$ cat config.mk
export PLATFORM = ihp-sg13g2
export DESIGN_NAME = pad_out_serializer
export DESIGN_NICKNAME = d
export VERILOG_FILES = /design/src/rtl/out_ser_pkg.sv /design/src/rtl/pad_out_shreg.sv /design/src/rtl/pad_out_serializer.sv
export SDC_FILE = /design/constraint.sdc
export NUM_CORES = 1
export LEC_CHECK = 0
export BUFFER_PORTS_ARGS = -buffer_cell sg13g2_buf_1
export CORE_AREA = 20 20 83 86
export DETAILED_ROUTE_END_ITERATION = 8
export DIE_AREA = 0 0 103 106
export PLACE_DENSITY = 0.94
export SLEW_MARGIN = 20
export SYNTH_ARGS = -nofsm -noshare
export SYNTH_HDL_FRONTEND = slang
export SYNTH_HIERARCHICAL = 1
export SYNTH_SLANG_ARGS = --single-unit
$ cat constraint.sdc
create_clock -name clk -period 2.4 [get_ports clk]
set_input_delay 0.48 -clock clk [delete_from_list [all_inputs] [get_ports clk]]
set_output_delay 0.48 -clock clk [all_outputs]
set_load 0.02 [all_outputs]
$ cat src/rtl/out_ser_pkg.sv
// Shared types and sizing helpers for the pad output serializer.
// Optional pad parity output is enabled with `define OUT_SER_PARITY_EN.
package out_ser_pkg;

    typedef enum logic {
        IDLE  = 1'b0,
        SHIFT = 1'b1
    } state_e;

    function automatic int beats(input int word_w, input int pad_w);
        return word_w / pad_w;
    endfunction

    function automatic int cnt_w(input int nbeats);
        return (nbeats > 1) ? $clog2(nbeats) : 1;
    endfunction

endpackage

$ cat src/rtl/pad_out_shreg.sv
// Loadable left-shift register stepping PAD_W bits per shift.
// The top PAD_W bits are always the next beat to go out.
module pad_out_shreg #(
    parameter int WORD_W = 16,
    parameter int PAD_W  = 4
) (
    input  logic              clk,
    input  logic              rst_n,
    input  logic              load_i,
    input  logic              shift_i,
    input  logic [WORD_W-1:0] data_i,
    output logic [PAD_W-1:0]  msb_o
);

    logic [WORD_W-1:0] sh_q;

    // Load wins over shift so a new word can replace the last beat.
    always_ff @(posedge clk or negedge rst_n) begin
        if (!rst_n) begin
            sh_q <= '0;
        end else if (load_i) begin
            sh_q <= data_i;
        end else if (shift_i) begin
            sh_q <= sh_q << PAD_W;
        end
    end

    assign msb_o = sh_q[WORD_W-1 -: PAD_W];

endmodule

$ cat src/rtl/pad_out_serializer.sv
// Word-to-pad serializer: MSB-first PAD_W-bit beats with word-start marker.
// Define OUT_SER_PARITY_EN to add the registered pad_parity output.
module pad_out_serializer
    import out_ser_pkg::*;
#(
    parameter int WORD_W = 16,
    parameter int PAD_W  = 4
) (
    input  logic              clk,
    input  logic              rst_n,
    input  logic [WORD_W-1:0] in_data,
    input  logic              in_valid,
    output logic              in_ready,
    input  logic              pad_stall,
    output logic [PAD_W-1:0]  pad_data,
    output logic              pad_valid,
    output logic              pad_first,
    output logic              busy
`ifdef OUT_SER_PARITY_EN
    ,
    output logic              pad_parity
`endif
);

    localparam int BEATS = beats(WORD_W, PAD_W);
    localparam int CW    = cnt_w(BEATS);
    localparam logic [CW-1:0] LAST = CW'(BEATS - 1);

    if (WORD_W % PAD_W != 0) begin : g_bad_param
        $error("pad_out_serializer: WORD_W must be a multiple of PAD_W");
    end

    state_e            state_q, state_d;
    logic [CW-1:0]     cnt_q, cnt_d;
    logic [PAD_W-1:0]  pad_data_q, pad_data_d;
    logic              pad_valid_q, pad_valid_d;
    logic              pad_first_q, pad_first_d;
    logic [PAD_W-1:0]  beat;
    logic              load, shift;
`ifdef OUT_SER_PARITY_EN
    logic              par_q, par_d;
`endif

    pad_out_shreg #(
        .WORD_W (WORD_W),
        .PAD_W  (PAD_W)
    ) u_shreg (
        .clk     (clk),
        .rst_n   (rst_n),
        .load_i  (load),
        .shift_i (shift),
        .data_i  (in_data),
        .msb_o   (beat)
    );

    always_comb begin
        state_d     = state_q;
        cnt_d       = cnt_q;
        pad_data_d  = pad_data_q;
        pad_valid_d = pad_valid_q;
        pad_first_d = pad_first_q;
        in_ready    = 1'b0;
        load        = 1'b0;
        shift       = 1'b0;
`ifdef OUT_SER_PARITY_EN
        par_d       = par_q;
`endif
        unique case (state_q)
            IDLE: begin
                in_ready    = 1'b1;
                pad_valid_d = 1'b0;
                pad_first_d = 1'b0;
                if (in_valid) begin
                    load    = 1'b1;
                    cnt_d   = '0;
                    state_d = SHIFT;
                end
            end
            SHIFT: begin
                if (!pad_stall) begin
                    shift       = 1'b1;
                    pad_data_d  = beat;
                    pad_valid_d = 1'b1;
                    pad_first_d = (cnt_q == '0);
`ifdef OUT_SER_PARITY_EN
                    par_d       = ^beat;
`endif
                    // Accepting on the last beat keeps back-to-back words gapless.
                    if (cnt_q == LAST) begin
                        in_ready = 1'b1;
                        if (in_valid) begin
                            load  = 1'b1;
                            cnt_d = '0;
                        end else begin
                            state_d = IDLE;
                        end
                    end else begin
                        cnt_d = cnt_q + 1'b1;
                    end
                end
            end
            default: ;
        endcase
    end

    always_ff @(posedge clk or negedge rst_n) begin
        if (!rst_n) begin
            state_q     <= IDLE;
            cnt_q       <= '0;
            pad_data_q  <= '0;
            pad_valid_q <= 1'b0;
            pad_first_q <= 1'b0;
        end else begin
            state_q     <= state_d;
            cnt_q       <= cnt_d;
            pad_data_q  <= pad_data_d;
            pad_valid_q <= pad_valid_d;
            pad_first_q <= pad_first_d;
        end
    end

`ifdef OUT_SER_PARITY_EN
    always_ff @(posedge clk or negedge rst_n) begin
        if (!rst_n) begin
            par_q <= 1'b0;
        end else begin
            par_q <= par_d;
        end
    end

    assign pad_parity = par_q;
`endif

    assign pad_data  = pad_data_q;
    assign pad_valid = pad_valid_q;
    assign pad_first = pad_first_q;
    assign busy      = (state_q == SHIFT);

endmodule

==> impl_summary.txt, run 1 <==
----------------------------------------------------
[Global routing]
  Vias in the first global route ... 840
  Largest net degree at the start of global routing ... 9
  Initial antenna violation count ... 0
  Wire length of the first global-routing pass ... 5190 um
  All-Layer GR Usage ... 4.43%
  Overflow after GRT ... 0

[Route]
  Iteration count of the initial detailed-routing pass ... 2
  DRT antenna net count ... 0
  Vias per std cell ... 5.78
  Wire length reported by the detailed router ... 3090 um
  Final routed DRC violation total ... 0
  Wire length per cell after detailed routing ... 24.3 um
  Number of vias after detailed routing ... 734
  Starting DRC count in detailed routing ... 21

[Synth]
  Mean Syn Cell Area ... 23.5 um2
  Syn nets ... 112
  Number of instances in the synthesized netlist ... 92
  Post-Syn Area ... 2160 um2
  Yosys warning count ... 4
  Synth unique cells ... 17
  Part of the Yosys area used for sequential elements ... 56.7%
  Flops & latches, synth ... 25

[Power]
  Relative contribution of the clock network to total power ... 10.2%
  Static power due to leakage ... 103 nW
  Net switching component of the power ... 271 uW
  Switching power share of the total ... 20.9%
  Register share of total power ... 64.8%
  Max rail drop VDD ... 2170 uV
  Cell area power density ... 554 nW/um2
  Int Power ... 1.02 mW
  Share of total power in combinational logic ... 25.0%

[Worst setup path]
  Critical setup path kind ... in -> out
  Nature of the critical path endpoint ... primary output
  Type of element launching the critical path ... input pin
  Cells along the critical path ... buf_1, nand2b_2, o21ai_1, buf_1
  Longest individual stage delay on the worst path ... 0.16 ns
  Required @ worst endpoint ... 1.92 ns
  Highest net fanout along the worst path ... 6
  Most Frequent Cell on Critical Path ... sg13g2_buf_1
  Highest-delay cell along the critical path ... sg13g2_buf_1
  Crit path DAT ... 1.03 ns

[Hold path]
  Worst min-delay path class ... reg -> reg

[Floorplan]
  I/O pin count ... 28
  Y dimension of the die ... 106 um
  Count of standard-cell rows ... 16
  Number of well-tap cells placed ... 0
  Initial Util ... 57.3%
  CORE AREA ... 3770 um2
  Floorplan die area ... 10900 um2
  Die span in x ... 103 um

[Timing]
  F_max ... 0.664 GHz
  Total of endpoints with negative setup slack in the final report ... 0
  Final period demand of the worst path ... 1.51 ns
  Clock Skew ... 0.00991 ns
  RSZ-0062 raised after global routing ... false
  Summed negative setup slack over all endpoints ... 0 ns
  Final hold viol count ... 0
  Transition time at the pin with the least slew margin ... 0.223 ns
  Number of max-fanout violations in the final report ... 0
  Max_slew headroom ... 91.1%
  Final Cycle Share ... 62.8%
  Pins over their slew limit ... 0

[Clock network]
  CTS tree ... built
  Buffer levels on the longest clock path ... 2
  Clock transition at path regs ... 0.07 ns
  Post-CTS Hold Buffers ... 0
  Max H-tree Level ... 2
  Total clock buffers created by CTS ... 5
  Clock Root Buffer ... sg13g2_buf_2
  Resize count post-CTS ... 0
  Number of clock sinks ... 25
  Skew-Pair Late Insertion Delay ... 0.21 ns
  Number of buffers inserted by post-CTS setup repair ... 0

[Place]
  HPWL after detailed placement ... 2470 um
  Final Wtd Congestion ... 0.512
  Quantity of I/O buffers inserted on ports ... 27
  Area of placed instances ... 2280 um2

[Cells and area]
  Final antenna diode count ... 0
  Area of the multi-input gates ... 789 um2
  Ratio of cells with drive above 1 in the final layout ... 10.2%
  Final layout net count ... 146
  Area growth from synthesis to layout ... 8.31%
  Finished Cell Area ... 2340 um2
  Layout fillers ... 187
  Combined flip-flop and latch cell area ... 1220 um2

[Status]
  Status ... complete, no violations

[Run]
  Max-capacitance violation count ... 0

----------------------------------------------------
[registers in the layout (all words and copies together) (netlist names)]
signal	count
pad_first	1
busy	1
u_shreg/sh_q	16
cnt_q	2
pad_valid	1
pad_data	4
[power groups by stage]
stage | registers (mW) | clock network [mW] | logic [mW]
6_report | 0.839 | 0.133 | 0.324
5_1_grt | 0.853 | 0.147 | 0.356
4_1_cts | 0.842 | 0.136 | 0.330
3_5_place_dp | 0.855 | 0 | 0.327
3_3_place_gp | 0.851 | 0 | 0.318
2_1_floorplan | 0.867 | 0 | 0.259
[path summary, 6_finish.rpt]
kind / start / endpoint / slack [ns] / depth (start not counted)
setup reg to reg: busy / u_shreg/sh_q[14] / 1.14 / 5
hold reg to reg: u_shreg/sh_q[2] / u_shreg/sh_q[2] / 0.32 / 2
max in group asynchronous: rst_n / u_shreg/sh_q[1] / 1.35 / 3
setup / recovery: pad_stall / in_ready / 0.89 / 4
min in group asynchronous: rst_n / u_shreg/sh_q[7] / 0.51 / 1
hold / removal: u_shreg/sh_q[2] / u_shreg/sh_q[2] / 0.32 / 2
[layout by cell type (no fill, tap or decap), drive strengths merged]
master   n
buf     40
mux2    29
nand2    6
dfrbpq  25
nand2b   7
nor2b    3
and2     2
o21ai    7
a22oi    1
nor2     1
a21oi    1
inv      5
[worst max-delay path, delay by kind of cell]
family          cells  cell delay, ns
simple gates        1            0.14
buf+inv             2            0.26
compound gates      1            0.14
[metal layers]
metal | part of all wire, % | vias to the layer above | wire length, um | GRT usage [%]
Metal5 | 0 | - | 0 | 0
Metal4 | 0 | 0 | 0 | 0
Metal3 | 48 | 0 | 1480 | 7.21
Metal2 | 52 | 337 | 1610 | 11.1
Metal1 | - | 397 | - | -
[cells in the mapped netlist, drive strengths merged]
cell / instances / area, um2
a21oi: 1 / 9.07
a22oi: 1 / 10.8
and2: 2 / 18.1
buf: 8 / 136
dfrbpq: 25 / 1220
inv: 2 / 10.9
mux2: 29 / 537
nand2: 6 / 43.5
nand2b: 7 / 68.9
nor2: 1 / 7.26
nor2b: 3 / 30.8
o21ai: 7 / 63.5
[area by class of cell]
class                      instances  share of cell area (%)
clock inverter                     3                   0.698
multi-input combinational         57                    33.7
timing repair buffer              35                    10.9
sequential                        25                    52.3
inverter                           2                   0.465
clock buffer                       5                    1.94
[through the flow]
step	hold slack (ns)	setup WS (ns)	instances	util [%]	total power [mW]
after floorplan	0.278	0.931	92	-	1.13
after global placement	0.289	0.834	119	60.4	1.17
after detailed placement	0.299	0.782	119	60.4	1.18
after CTS	0.320	0.887	127	62.0	1.31
after global routing	0.343	0.827	127	62.0	1.36
final	0.320	0.894	127	62.0	1.30
[logic make-up (layout without fill, tap and decap cells)]
| logic type | after synthesis | in the layout | synth area share [%] |
|---|---|---|---|
| buf+inv | 10 | 45 | 6.80 |
| flops | 25 | 25 | 56.7 |
| compound gates | 9 | 9 | 3.86 |
| mux | 29 | 29 | 24.9 |
| simple gates | 19 | 19 | 7.81 |
Note: power is estimated with default switching activity, not from simulation.
==> inputs of run 2 (changes only) <==
Settings changed: CORE_AREA 20 20 83 86 to 20 20 85 88, DIE_AREA 0 0 103 106 to 0 0 105 108, PLACE_DENSITY 0.94 to 0.89.
Clock period 2.4 ns to 1.4 ns, I/O delays scaled along.
==> run 2 against run 1 <==
Global-route usage about the same. Setup slack got worse by 0.65 ns. Wire length increased by 7.9%. First-iteration DRC count increased by 57%. Count of clock-buffer cells in the layout unchanged. Total power increased by 73%. Register-to-register slack got worse by 0.89 ns. Clock skew decreased by 0.0033 ns. Die area increased by 3.9%. Largest cell class unchanged. Largest power group unchanged.
==> impl_summary.txt, run 2 (synthesis results as in run 1) <==
----------------------------------------------------
[Status]
  Status ... complete, no violations

[Place]
  Quantity of I/O buffers inserted on ports ... 27
  Final Wtd Congestion ... 0.515
  Number of placed instances with taps included ... 122
  HPWL after detailed placement ... 2620 um
  Area of placed instances ... 2310 um2

[Global routing]
  Wire length of the first global-routing pass ... 5400 um
  Overflow after GRT ... 0
  Vias in the first global route ... 820
  Initial antenna violation count ... 0
  Largest net degree at the start of global routing ... 9
  All-Layer GR Usage ... 4.47%

[Floorplan]
  Floorplan die area ... 11300 um2
  Number of well-tap cells placed ... 0
  Y dimension of the die ... 108 um
  Count of standard-cell rows ... 17
  CORE AREA ... 4160 um2
  I/O pin count ... 28
  Die span in x ... 105 um
  Initial Util ... 51.9%

[Clock network]
  Post-CTS Hold Buffers ... 0
  Clock Root Buffer ... sg13g2_buf_2
  Number of buffers inserted by post-CTS setup repair ... 0
  Number of clock sinks ... 25
  Buffer levels on the longest clock path ... 2
  Skew-Pair Late Insertion Delay ... 0.20 ns
  CTS tree ... built
  Total clock buffers created by CTS ... 5
  Clock transition at path regs ... 0.08 ns
  Resize count post-CTS ... 0
  Max H-tree Level ... 2

[Worst setup path]
  Crit path DAT ... 1.24 ns
  Critical register-to-register path startpoint ... cnt_q[0]
  Highest net fanout along the worst path ... 8
  Longest individual stage delay on the worst path ... 0.24 ns
  Type of element launching the critical path ... flop
  CP startpoint ... cnt_q[0]
  Critical path's top delay family ... simple AND/OR/NAND/NOR gates
  Required @ worst endpoint ... 1.49 ns
  Number of buffer and inverter instances along the worst setup path ... 1
  Cells along the critical path ... nand2b_2, o21ai_1, and2_1, buf_1, mux2_1
  Highest-delay cell along the critical path ... sg13g2_dfrbpq_1
  Critical setup path kind ... reg -> reg
  Nature of the critical path endpoint ... flop

[Timing]
  Max_slew headroom ... 90.8%
  Final period demand of the worst path ... 1.15 ns
  F_max ... 0.868 GHz
  Transition time at the pin with the least slew margin ... 0.231 ns
  Final Cycle Share ... 82.3%
  Clock Skew ... 0.00664 ns
  Number of max-fanout violations in the final report ... 0
  Final hold viol count ... 0
  Pins over their slew limit ... 0
  RSZ-0062 raised after global routing ... false
  Summed negative setup slack over all endpoints ... 0 ns
  Total of endpoints with negative setup slack in the final report ... 0

[Cells and area]
  Final layout net count ... 149
  Max reg flops ... 16
  Layout fillers ... 235
  Ratio of cells with drive above 1 in the final layout ... 12.3%
  Final Instance Count excl. Fillers ... 130
  Final antenna diode count ... 0
  Layout Utilization ... 56.9%
  Commonest cells after routing, fill and taps aside ... sg13g2_buf_1 (35), sg13g2_dfrbpq_1 (25), sg13g2_mux2_1 (23), sg13g2_buf_2 (8), sg13g2_o21ai_1 (7)
  Largest Register ... u_shreg/sh_q
  Most common cell after layout, fill and taps aside ... sg13g2_buf_1
  Area of the multi-input gates ... 789 um2
  Finished Cell Area ... 2370 um2
  Combined flip-flop and latch cell area ... 1220 um2
  Area growth from synthesis to layout ... 9.57%

[Run]
  Max-capacitance violation count ... 0

[Hold path]
  Worst min-delay path class ... in -> reg
  Launch point of the worst hold path ... in_data[3]

[Route]
  Iteration count of the initial detailed-routing pass ... 4
  Starting DRC count in detailed routing ... 33
  Metal3 WL ... 1560 um
  Vias per std cell ... 5.86
  Metal4 Routed Length ... 118 um
  Wire length per cell after detailed routing ... 25.6 um
  Final routed DRC violation total ... 0
  DRT antenna net count ... 0
  Wire length reported by the detailed router ... 3330 um
  Length of routed wiring on Metal2 ... 1650 um
  Number of vias after detailed routing ... 762

[Power]
  Max rail drop VDD ... 3460 uV
  Cell area power density ... 945 nW/um2
  Static power due to leakage ... 122 nW

----------------------------------------------------
## run 2: cell count changes in the layout (fill, tap and decap cells not counted), sizes merged
| cell | previous run | this run |
|---|---|---|
| buf | 40 | 43 |
## run 2: final cells by class
| type | instances | area share, % |
|---|---|---|
| Sequential cell | 25 | 51.7 |
| Clock inverter | 3 | 0.690 |
| Multi-Input combinational cell | 57 | 33.3 |
| Timing Repair Buffer | 38 | 11.9 |
| Clock buffer | 5 | 1.92 |
| Inverter | 2 | 0.460 |
## run 2: worst paths after layout
| path | end | slack, ns | depth (start not counted) |
|---|---|---|---|
| max | u_shreg/sh_q[9] | 0.25 | 5 |
| min | u_shreg/sh_q[3] | 0.24 | 3 |
| max reg2reg | u_shreg/sh_q[9] | 0.25 | 5 |
| min reg2reg | u_shreg/sh_q[3] | 0.31 | 2 |
| max in group asynchronous | u_shreg/sh_q[2] | 0.71 | 2 |
| min in group asynchronous | u_shreg/sh_q[11] | 0.39 | 1 |
## run 2: stage by stage
stage	hold WS [ns]	total power, mW	setup WS [ns]
floorplan	0.278	1.93	0.131
global placement	0.289	2.01	0.149
detailed placement	0.292	2.04	0.0883
CTS	0.225	2.26	0.233
global route	0.200	2.35	0.125
finish	0.240	2.24	0.247
## run 2: report_power, final
group          internal (mW)  switching [mW]
Sequential              1.35          0.0959
Combinational          0.337           0.233
Clock                 0.0783           0.146
Total                   1.76           0.475
## run 2: metal layers
metal,up-vias,GRT usage [%],share of wire (%)
Metal1,407,-,-
Metal2,330,10.8,49
Metal3,25,7.45,47
Metal5,-,0,0
Metal4,0,0,3.5
## run 2: worst reg2reg max path, stage by stage, from the launching register on
cell             delay (ns)
sg13g2_dfrbpq_1        0.24
sg13g2_nand2b_2        0.08
sg13g2_o21ai_1         0.15
sg13g2_and2_1          0.23
sg13g2_buf_1           0.17
sg13g2_mux2_1          0.18
